## src/rtl/bsg_link_ds_pkg.sv

```systemverilog
// Shared width helpers and word typedef for the multi-channel SDR downstream link.
package bsg_link_ds_pkg;

  localparam int DefChWidth = 8;
  localparam int DefPhases  = 2;

  typedef logic [DefChWidth*DefPhases-1:0] chan_word_t;

  // Pointers carry one extra wrap bit so full and empty can be told apart.
  function automatic int ptrWidth(input int depth);
    return $clog2(depth) + 1;
  endfunction

  function automatic int phaseWidth(input int phases);
    return (phases > 1) ? $clog2(phases) : 1;
  endfunction

  function automatic int chanWordWidth(input int chWidth, input int phases);
    return chWidth * phases;
  endfunction

  function automatic int tokenWidth(input int decimation);
    return (decimation > 1) ? $clog2(decimation) : 1;
  endfunction

endpackage

```

## src/rtl/bsg_link_ds_chan_fifo.sv

```systemverilog
// One receive path: gathers beats into a channel word and queues it in a FIFO.
module bsg_link_ds_chan_fifo
  import bsg_link_ds_pkg::*;
#(
  parameter int CH_WIDTH   = 8,
  parameter int PHASES     = 2,
  parameter int FIFO_DEPTH = 32
) (
  input  logic                                         clk,
  input  logic                                         rst_n,
  input  logic                                         i_link_reset,
  input  logic                                         i_valid,
  input  logic [CH_WIDTH-1:0]                          i_data,
  input  logic                                         i_deq,
  output logic                                         o_not_empty,
  output logic [chanWordWidth(CH_WIDTH, PHASES)-1:0]   o_head,
  output logic                                         o_overflow
);

  localparam int PTR_W  = ptrWidth(FIFO_DEPTH);
  localparam int ADDR_W = PTR_W - 1;
  localparam int PH_W   = phaseWidth(PHASES);
  localparam int WORD_W = chanWordWidth(CH_WIDTH, PHASES);

  logic [PH_W-1:0]   r_ph;
  logic [WORD_W-1:0] r_gather;
  logic [WORD_W-1:0] r_mem [FIFO_DEPTH];
  logic [PTR_W-1:0]  r_wptr;
  logic [PTR_W-1:0]  r_rptr;
  logic              r_overflow;

  logic              w_last;
  logic              w_full;
  logic              w_empty;
  logic              w_complete;
  logic              w_enq;
  logic              w_drop;
  logic [WORD_W-1:0] w_word;

  assign w_last     = (r_ph == PH_W'(PHASES - 1));
  assign w_full     = ((r_wptr ^ r_rptr) == {1'b1, {ADDR_W{1'b0}}});
  assign w_empty    = (r_wptr == r_rptr);
  assign w_complete = i_valid & w_last;
  // A dequeue in the same cycle frees a slot, so a full FIFO can still accept.
  assign w_enq      = w_complete & (~w_full | i_deq);
  assign w_drop     = w_complete & w_full & ~i_deq;

  always_comb begin
    w_word = r_gather;
    w_word[(PHASES-1)*CH_WIDTH +: CH_WIDTH] = i_data;
  end

  always_ff @(posedge clk) begin
    if (i_valid) begin
      r_gather[r_ph*CH_WIDTH +: CH_WIDTH] <= i_data;
    end
    if (w_enq) begin
      r_mem[r_wptr[ADDR_W-1:0]] <= w_word;
    end
  end

  always_ff @(posedge clk or negedge rst_n) begin
    if (!rst_n) begin
      r_ph       <= '0;
      r_wptr     <= '0;
      r_rptr     <= '0;
      r_overflow <= 1'b0;
    end else if (i_link_reset) begin
      r_ph       <= '0;
      r_wptr     <= '0;
      r_rptr     <= '0;
      r_overflow <= 1'b0;
    end else begin
      if (i_valid) begin
        r_ph <= w_last ? '0 : r_ph + 1'b1;
      end
      if (w_enq) begin
        r_wptr <= r_wptr + 1'b1;
      end
      if (i_deq) begin
        r_rptr <= r_rptr + 1'b1;
      end
      if (w_drop) begin
        r_overflow <= 1'b1;
      end
    end
  end

  assign o_not_empty = ~w_empty;
  assign o_head      = r_mem[r_rptr[ADDR_W-1:0]];
  assign o_overflow  = r_overflow;

endmodule

```

## src/rtl/bsg_link_sdr_downstream_mc.sv

```systemverilog
// Multi-channel downstream receiver: per-channel gather FIFOs, lock-step core dequeue, decimated credit tokens.
module bsg_link_sdr_downstream_mc
  import bsg_link_ds_pkg::*;
#(
  parameter int CHANNELS         = 2,
  parameter int CH_WIDTH         = 8,
  parameter int PHASES           = 2,
  parameter int FIFO_DEPTH       = 32,
  parameter int TOKEN_DECIMATION = 4
) (
  input  logic                                 clk,
  input  logic                                 rst_n,
  input  logic                                 link_reset_i,
  input  logic [CHANNELS-1:0]                  io_valid_i,
  input  logic [CHANNELS*CH_WIDTH-1:0]         io_data_i,
  output logic                                 core_valid_o,
  output logic [CHANNELS*PHASES*CH_WIDTH-1:0]  core_data_o,
  input  logic                                 core_yumi_i,
  output logic [CHANNELS-1:0]                  core_token_r_o,
  output logic [CHANNELS-1:0]                  overflow_o
);

  localparam int WORD_W = chanWordWidth(CH_WIDTH, PHASES);
  localparam int TOK_W  = tokenWidth(TOKEN_DECIMATION);

  logic [CHANNELS-1:0] w_notEmpty;
  logic                w_deq;
  logic                w_tokWrap;
  logic [TOK_W-1:0]    r_tokCnt;
  logic [CHANNELS-1:0] r_token;

  assign core_valid_o = &w_notEmpty;
  assign w_deq        = core_yumi_i & core_valid_o;

  for (genvar c = 0; c < CHANNELS; c++) begin : g_chan
    bsg_link_ds_chan_fifo #(
      .CH_WIDTH   (CH_WIDTH),
      .PHASES     (PHASES),
      .FIFO_DEPTH (FIFO_DEPTH)
    ) u_chan (
      .clk          (clk),
      .rst_n        (rst_n),
      .i_link_reset (link_reset_i),
      .i_valid      (io_valid_i[c]),
      .i_data       (io_data_i[c*CH_WIDTH +: CH_WIDTH]),
      .i_deq        (w_deq),
      .o_not_empty  (w_notEmpty[c]),
      .o_head       (core_data_o[c*WORD_W +: WORD_W]),
      .o_overflow   (overflow_o[c])
    );
  end

  // With a decimation of one the counter stays at zero and every dequeue wraps.
  assign w_tokWrap = (r_tokCnt == TOK_W'(TOKEN_DECIMATION - 1));

  always_ff @(posedge clk or negedge rst_n) begin
    if (!rst_n) begin
      r_tokCnt <= '0;
      r_token  <= '0;
    end else if (link_reset_i) begin
      r_tokCnt <= '0;
      r_token  <= '0;
    end else if (w_deq) begin
      r_tokCnt <= w_tokWrap ? '0 : r_tokCnt + 1'b1;
      if (w_tokWrap) begin
        r_token <= ~r_token;
      end
    end
  end

  assign core_token_r_o = r_token;

endmodule
```

## config.mk

```make
export PLATFORM = ihp-sg13g2
export DESIGN_NAME = bsg_link_sdr_downstream_mc
export DESIGN_NICKNAME = d
export VERILOG_FILES = /design/src/rtl/bsg_link_ds_pkg.sv /design/src/rtl/bsg_link_ds_chan_fifo.sv /design/src/rtl/bsg_link_sdr_downstream_mc.sv
export SDC_FILE = /design/constraint.sdc
export NUM_CORES = 1
export LEC_CHECK = 0
export ABC_CLOCK_PERIOD_IN_PS = 1800
export BUFFER_PORTS_ARGS = -buffer_cell sg13g2_buf_2
export CORE_MARGIN = 17
export CORE_UTILIZATION = 30
export DETAILED_ROUTE_END_ITERATION = 10
export GPL_ROUTABILITY_DRIVEN = 0
export SLEW_MARGIN = 20
export SYNTH_ARGS = -nofsm -noshare
export SYNTH_HDL_FRONTEND = slang
export SYNTH_SLANG_ARGS = --single-unit
export TNS_END_PERCENT = 5
```

## constraint.sdc

```tcl
create_clock -name clk -period 1.8 [get_ports clk]
set_clock_uncertainty 0.1 [all_clocks]
set_input_delay 0.18 -clock clk [delete_from_list [all_inputs] [get_ports clk]]
set_output_delay 0.18 -clock clk [all_outputs]
set_load 0.01 [all_outputs]
```

### Word level (Yosys, flattened, before mapping)

Memory sizes are Yosys's and may differ from the RTL's.
Index checks and enable logic that the tools add are counted.
Widths: inputs -> output; s select.

* flip-flop bits (word level): 64
* memories: 2
* RAM bits: 1024

* reductions and logical operators: 10
* muxes and demuxes: 30
* shift operators: 4
* bitwise gates (word level): 19
* equal/unequal tests: 5
* add/sub/neg operators: 9

Memory list
* g_chan[0].u_chan.r_mem: words 32, bits a word 16, rd ports 1, clocked after Yosys merged registers in 0, wr ports 1, line bsg_link_ds_chan_fifo.sv:27 `logic [WORD_W-1:0] r_mem [FIFO_DEPTH];`
* g_chan[1].u_chan.r_mem: words 32, bits a word 16, rd ports 1, clocked after Yosys merged registers in 0, wr ports 1, line bsg_link_ds_chan_fifo.sv:27

Operator list (number)
* $neg 4->34: 2
* $shift 8x34->16 const A: 2
* $shiftx 8x34->16: 2
* $mux 6: 8
* $bwmux 16: 2
* $add 6x1->6 const B: 4
* $reduce_bool 2->1: 8
* $mux 1: 14
* $eq 6x6->1: 2
* $eq 6x6->1 const B: 2
* $mux 2: 6
* $xor 6x6->6: 2
* $and 1x1->1: 9
* $not 1->1: 5
* $reduce_and 2->1: 2
* $add 1x1->1 const B: 2
* $add 2x1->2 const B: 1
* $eq 2x2->1 const B: 1
* $not 2->2: 1
* $or 1x1->1: 2

### Longest topological paths before layout

Gate-level depths: netlist of the first run.

* depth after elaboration: 8
* mapped depth: 11
* gate-level depth less buffers: 5

### Cells and area by module

Synthesis of the first run repeated with hierarchy kept, for this count alone.

* cell total of the unflattened synthesis: 3866
* area, all modules: 96123.2 um^2

By module, submodules not included
* bsg_link_ds_chan_fifo (g_chan[1].u_chan): times used 1, cells an instance 2031, area each 49085.0 um^2
* bsg_link_ds_chan_fifo (g_chan[0].u_chan): times used 1, cells an instance 1816, area each 46680.8 um^2
* bsg_link_sdr_downstream_mc: times used 1, cells an instance 19, area each 357.4 um^2

### Least setup slack after synthesis of the first run

Ideal clock, no wire load.

* kind: flip-flop to output port
* start: reg g_chan[0].u_chan.r_rptr[2]
* end: out core_data_o[4]
* cell stages (with the launch flop): 8
* buffers on the path: 4
* data arrival time: 1.285 ns
* required time: 1.520 ns
* slack: 0.235 ns
* path through: dfrbpq_1 buf_2 buf_2 buf_8 buf_2 mux4_1 mux2_1 mux4_1

* word-level cells in the longest chain between the ends: 1

Ends and longest elaborated chain
* from (decl): line bsg_link_ds_chan_fifo.sv:29 `logic [PTR_W-1:0] r_rptr;`
* from (signal assigned): line bsg_link_ds_chan_fifo.sv:81 `r_rptr <= r_rptr + 1'b1;`
* $mem_v2 32x16
* to (decl): line bsg_link_sdr_downstream_mc.sv:17 `output logic [CHANNELS*PHASES*CH_WIDTH-1:0] core_data_o,`

No other way between the ends.

### Worst setup path after layout of the first run

* start: reg g_chan[1].u_chan.r_rptr[0]
* end: out core_data_o[31]

* word-level cells in the longest chain between the ends: 1

Ends and longest elaborated chain (line)
* from (decl): bsg_link_ds_chan_fifo.sv:29
* from (signal assigned): bsg_link_ds_chan_fifo.sv:81
* $mem_v2 32x16

No other way between the ends.

==> results of run 1 <==
==> registers in the layout, summed over array words and instances (netlist names) <==
signal,cells
g_chan.u_chan.r_ph,2
core_token_r_o,2
g_chan.u_chan.o_overflow,2
g_chan.u_chan.r_rptr,12
g_chan.u_chan.r_wptr,12
g_chan.u_chan.r_mem,1024
g_chan.u_chan.r_gather,16
r_tokCnt,2
==> critical path: cells and delay by family (launching register included) <==
family          cells  cell delay (ns)
flops               1             0.19
simple gates        1             0.14
compound gates      1             0.07
mux                 2             0.41
buf+inv             5             0.51
==> through the flow <==
step	util (%)	total power [W]	instances
floorplan	-	0.0350	4426
global placement	32.8	0.0359	4644
detailed placement	32.8	0.0359	4644
CTS	36.0	0.0587	4869
global route	36.6	0.0600	4928
finish	36.6	0.0586	4928
==> cells in the final DEF (no fill, tap or decap), drive strengths merged, types with 28 or more instances in the layout <==
master,synthesis,final
a21oi,81,81
o21ai,84,84
nand3,28,28
dfrbpq,1072,1072
nor2,67,67
tiehi,1,1040
nand2b,40,40
mux4,279,279
mux2,1110,1110
buf,441,922
==> metal layers <==
metal	up-vias	track usage [%]
Metal5	-	0.00190
Metal4	4	0.0369
Metal3	249	11.1
Metal2	13800	14.6
Metal1	15600	-
==> how the worst min path moves through the flow <==
stage                                 from                             to  slack (ns)
6_report       g_chan[1].u_chan.o_overflow    g_chan[1].u_chan.o_overflow        0.20
5_1_grt                       io_data_i[2]  g_chan[0].u_chan.r_mem[1][10]        0.17
4_1_cts                       io_data_i[2]  g_chan[0].u_chan.r_mem[1][10]        0.14
3_5_place_dp   g_chan[1].u_chan.o_overflow    g_chan[1].u_chan.o_overflow        0.19
3_3_place_gp   g_chan[1].u_chan.o_overflow    g_chan[1].u_chan.o_overflow        0.19
2_1_floorplan  g_chan[1].u_chan.o_overflow    g_chan[1].u_chan.o_overflow        0.16
==> repair_timing <==
action,CTS,global route
setup buffers,15,60
pin swaps,21,42
hold endpoints to repair,221,0
gates cloned,0,0
endpoints found under the setup margin,86,668
resized for setup,155,157
hold buffers,21,0
==> power groups by stage <==
stage	Clock [W]	Combinational, W	Sequential (W)
after global routing	0.0239	0.00279	0.0333
after global placement	0	0.00235	0.0335
after CTS	0.0230	0.00243	0.0333
after detailed placement	0	0.00235	0.0336
after floorplan	0	0.00163	0.0334
final	0.0228	0.00252	0.0333
==> layout make-up <==
| type | instances | area (µm²) |
|---|---|---|
| Tie cell | 1040 | 7550 |
| Inverter | 22 | 131 |
| Timing Repair Buffer | 754 | 10700 |
| Fill cell | 18500 | 199000 |
| Multi-Input combinational cell | 1851 | 35500 |
| Clock buffer | 189 | 8570 |
| Sequential cell | 1072 | 52500 |
==> cells by family after synthesis <==
| family | share of synthesized area [%] |
|---|---|
| AND/OR/NAND/NOR | 2.25 |
| XOR/XNOR | 0.292 |
| AO/OA/AOI/OAI | 2.37 |
| buffers and inverters | 7.00 |
| flip-flops | 55.5 |
| multiplexers | 32.5 |
| other | 0.00768 |
==> results.cfg, run 1 <==
[run_status]
status = finished with violations
violations = fanout limit, setup timing

[critical_path]
reg2reg_depth = 10
rrSetupSlack_ns = -0.04
r2r_end = g_chan[0].u_chan.r_mem[24][6]
cp_slowest_cell = mux4_1
reg2reg_from = g_chan[1].u_chan.r_rptr[0]
startpoint = g_chan[1].u_chan.r_rptr[0]
crit_path_max_fanout = 8
crit_arrival_ns = 1.76
endpoint_kind = primary output
worstSetupPathType = reg2out
worstSetupEndpoint = core_data_o[31]
worstPathRequired_ns = 1.52
path_cells = buf_8 -> buf_16 -> buf_4 -> mux4_1 -> mux4_1 -> nor2_1 -> buf_2 -> a221oi_1 -> buf_2
critPathLaunchType = flip-flop
cp_slowest_stage_delay_ns = 0.21

[logic_synthesis]
ys.flop_type = dfrbpq_1
syn_inst = 3387
avgSynthCellArea_um2 = 27.9
synth_cell_types = 37
synth_seq_area_share_pct = 55.5
netlist_area_um2 = 94600
yosysWarnings = 1
synth_area_leaders = dfrbpq_1 56%, mux2_1 21%, mux4_1 11%
ys_seq_elements = 1072
yosysMostFrequentCell = mux2_1
yosys.area.top_type = dfrbpq_1
yosys-top-cells-count = 1110 x mux2_1, 1072 x dfrbpq_1, 279 x mux4_1, 196 x buf_1, 87 x buf_8
synth_top_area_share_pct = 55.5

[cts]
clock-sinks = 1072
numCtsBuffers = 183
htreeDepth = 5
insertion_delay_ns = 0.42
cts.path.max_buffers = 4
cts_tree = done
cts-root-buf = buf_16
cts.clk_slew.worst_paths_ns = 0.02

[power]
irDropWorstVdd_mv = 26.6
p_per_area_nw_per_um2 = 510
internal_power_w = 0.0495
seq_power_share_pct = 56.8
pwr-share-clk_pct = 38.9
comb_power_share_pct = 4.3
leakage_nw = 13300
power_switching_w = 0.00914
switching_share_pct = 15.6

[timing]
slew_headroom_pct = 79.4
maxSlewViolCount = 0
rsz0062_at_grt = true
fmax_mhz = 489
timing_hold_violations_final = 0
min_period_over_period_pct = 114
layout_setup_ws_ns = -0.243
finalSetupViolCount = 37
tightest_slew_ns = 0.517
period_needed_ns = 2.04
drv_fanout = 1
setup-tns-final_ns = -5.82
holdWs_ns = 0.201

[detailed_routing]
ant_nets = 0
first_pass_iters = 5
wirelength_um = 179000
drt_iter0_drc = 1287
vias = 29600
highest_layer = Metal5
wire_per_inst_um = 36.2
wl_metal2_um = 93100
viasPerCell = 6.01
wl_metal4_um = 1830
wl_metal3_um = 83600
drc_errors = 0

[placed_design]
dp_hpwl_um = 133000
placed_area_um2 = 103000
port-buffer-count = 58
place_ws_ns = -0.0853

[floorplanning]
die_h_um = 595
ios = 59
row_count = 148
initial_core_util_pct = 30.1
die_area_um2 = 355000
tap_cells = 0
coreArea_um2 = 314000
die-width_um = 595

[job]
maxCapViolCount = 0

[min_path]
hold_depth = 2
hold_class = reg2reg

[layout]
final_nets = 4946
fin_area_um2 = 115000
area_growth_pct = 21.6
drive_gt1_share_pct = 14.4
diodes = 0

[global_route]
grt_pass1_wl_um = 262000
grt.overflow.total = 0
first_global_vias = 32900
grt_max_degree = 17
grt.total_usage_pct = 6.36
antenna_found_initial = 2
(Power assumes the default switching activity.)
==> run 2, diff against run 1 <==
ABC_CLOCK_PERIOD_IN_PS = 2400   (was 1800)
REMOVE_ABC_BUFFERS = 1   (was unset)
clock period = 2.4 ns   (was 1.8 ns; I/O delays follow)
==> results.cfg, run 2 (synthesized netlist as in run 1, its figures left out) <==
[run_status]
status = finished with violations
violations = fanout limit

[cts]
cts-root-buf = buf_16
insertion_delay_ns = 0.43
cts_tree = done
numCtsBuffers = 183
cts.path.max_buffers = 4
clock-sinks = 1072
cts.clk_slew.worst_paths_ns = 0.03
htreeDepth = 5

[floorplanning]
die-width_um = 595
initial_core_util_pct = 30.1
ios = 59
tap_cells = 0
row_count = 148
die_h_um = 595
coreArea_um2 = 314000
die_area_um2 = 355000

[placed_design]
dp_hpwl_um = 133000
placed_cells = 4528
port-buffer-count = 58
place_ws_ns = 0.0241

[detailed_routing]
ant_nets = 0
drc_errors = 0
drt_iter0_drc = 1303
wl_metal3_um = 85500
wl_metal4_um = 2310
viasPerCell = 6.15
highest_layer = Metal5
vias = 29200
first_pass_iters = 4
wire_per_inst_um = 38.0
wl_metal2_um = 92300
wirelength_um = 180000

[layout]
final_cell_mix = 1109 x mux2_1, 1066 x dfrbpq_1, 1040 x tiehi, 299 x buf_1, 279 x mux4_1
postLayoutCoreUtil_pct = 35.0
final_common_cell = mux2_1
final_nets = 4759
drive_gt1_share_pct = 10.5
multi_input_area_um2 = 35400
regArea_um2 = 52500
largest_reg_flops = 1024
area_growth_pct = 16.1
final_cell_count_no_fill = 4742
n_fill_cell = 18800

[power]
power_switching_w = 0.00684
irDropWorstVdd_mv = 5.03
switching_share_pct = 15.6
p_per_area_nw_per_um2 = 399
comb_power_share_pct = 3.9
pwr-share-clk_pct = 39.1
seq_power_share_pct = 57.0
leakage_nw = 13500
internal_power_w = 0.0370

[timing]
fmax_mhz = 435
rsz0062_at_grt = true
slew_headroom_pct = 69.5
timing_hold_violations_final = 0
min_period_over_period_pct = 95.8
maxSlewViolCount = 0
holdWs_ns = 0.196
drv_fanout = 1
layout_setup_ws_ns = 0.102
finalSetupViolCount = 0
period_needed_ns = 2.30
setup-tns-final_ns = 0
tightest_slew_ns = 0.764

[global_route]
grt.overflow.total = 0
grt_pass1_wl_um = 264000
first_global_vias = 32500
antenna_found_initial = 2
grt_max_degree = 17
grt.total_usage_pct = 6.47

[min_path]
hold_class = reg2reg

[critical_path]
endpoint_kind = flip-flop
worstSetupPathType = reg2reg
critPathLaunchType = flip-flop
crit_arrival_ns = 2.50
crit_path_max_fanout = 8
worstPathRequired_ns = 2.60

[job]
maxCapViolCount = 0
## run 2: changes by cell type in the layout (fill, tap and decap cells not counted), moves of 9 or more
cell and change:
buf_4 -21, buf_2 -9, mux2_1 +12, buf_16 -49, buf_8 -101, mux2_2 -12
## run 2: timing repair
action                                  4_1_cts  5_1_grt
endpoints found under the hold margin        81        0
pin swaps                                     5       11
hold buffers                                 20        0
endpoints found under the setup margin       32      101
gates resized for setup                      62       49
cloned                                        0        0
setup buffers                                 0        4
## run 2: area by class of cell
| cell class | instances | area share (%) |
|---|---|---|
| Antenna cell | 1 | 0.00496 |
| Clock buffer | 189 | 7.81 |
| Inverter | 22 | 0.114 |
| Multi-Input combinational cell | 1851 | 32.3 |
| Sequential cell | 1072 | 47.8 |
| Tie cell | 1040 | 6.87 |
| Timing Repair Buffer | 567 | 5.10 |
## run 2: worst paths after layout
path | cells after the start | slack [ns] | startpoint | endpoint
max in group asynchronous | 4 | 1.29 | rst_n | g_chan[0].u_chan.r_wptr[5]
max | 6 | 0.10 | g_chan[0].u_chan.r_wptr[1] | g_chan[1].u_chan.r_mem[0][5]
min | 2 | 0.20 | g_chan[0].u_chan.o_overflow | g_chan[0].u_chan.o_overflow
min in group asynchronous | 2 | 0.34 | rst_n | core_token_r_o[1]
max reg2reg | 6 | 0.10 | g_chan[0].u_chan.r_wptr[1] | g_chan[1].u_chan.r_mem[0][5]
min reg2reg | 2 | 0.20 | g_chan[0].u_chan.o_overflow | g_chan[0].u_chan.o_overflow
## run 2: metal layers
metal	up-vias	track usage [%]
Metal1	15200	-
Metal2	13700	14.8
Metal3	345	11.3
Metal4	7	0.0657
Metal5	-	0
## run 2: critical path: stages, from the launching register on
cell      delay (ns)
dfrbpq_1        0.23
xnor2_1         0.14
nand3_1         0.32
o21ai_1         0.57
a21oi_2         0.48
buf_4           0.19
mux2_1          0.14
## run 2: power by group through the flow
stage | combinational (W) | sequential, W | clock, W
after floorplan | 0.000951 | 0.0252 | 0
after global placement | 0.00168 | 0.0252 | 0
after detailed placement | 0.00170 | 0.0252 | 0
after CTS | 0.00173 | 0.0250 | 0.0172
after global routing | 0.00193 | 0.0250 | 0.0179
final | 0.00172 | 0.0250 | 0.0172
## run 2: through the flow
stage	cell area (µm²)	power, W
after global routing	110000	0.0448
after CTS	110000	0.0440
after global placement	100000	0.0268
after floorplan	95600	0.0262
after detailed placement	100000	0.0269
final	110000	0.0439
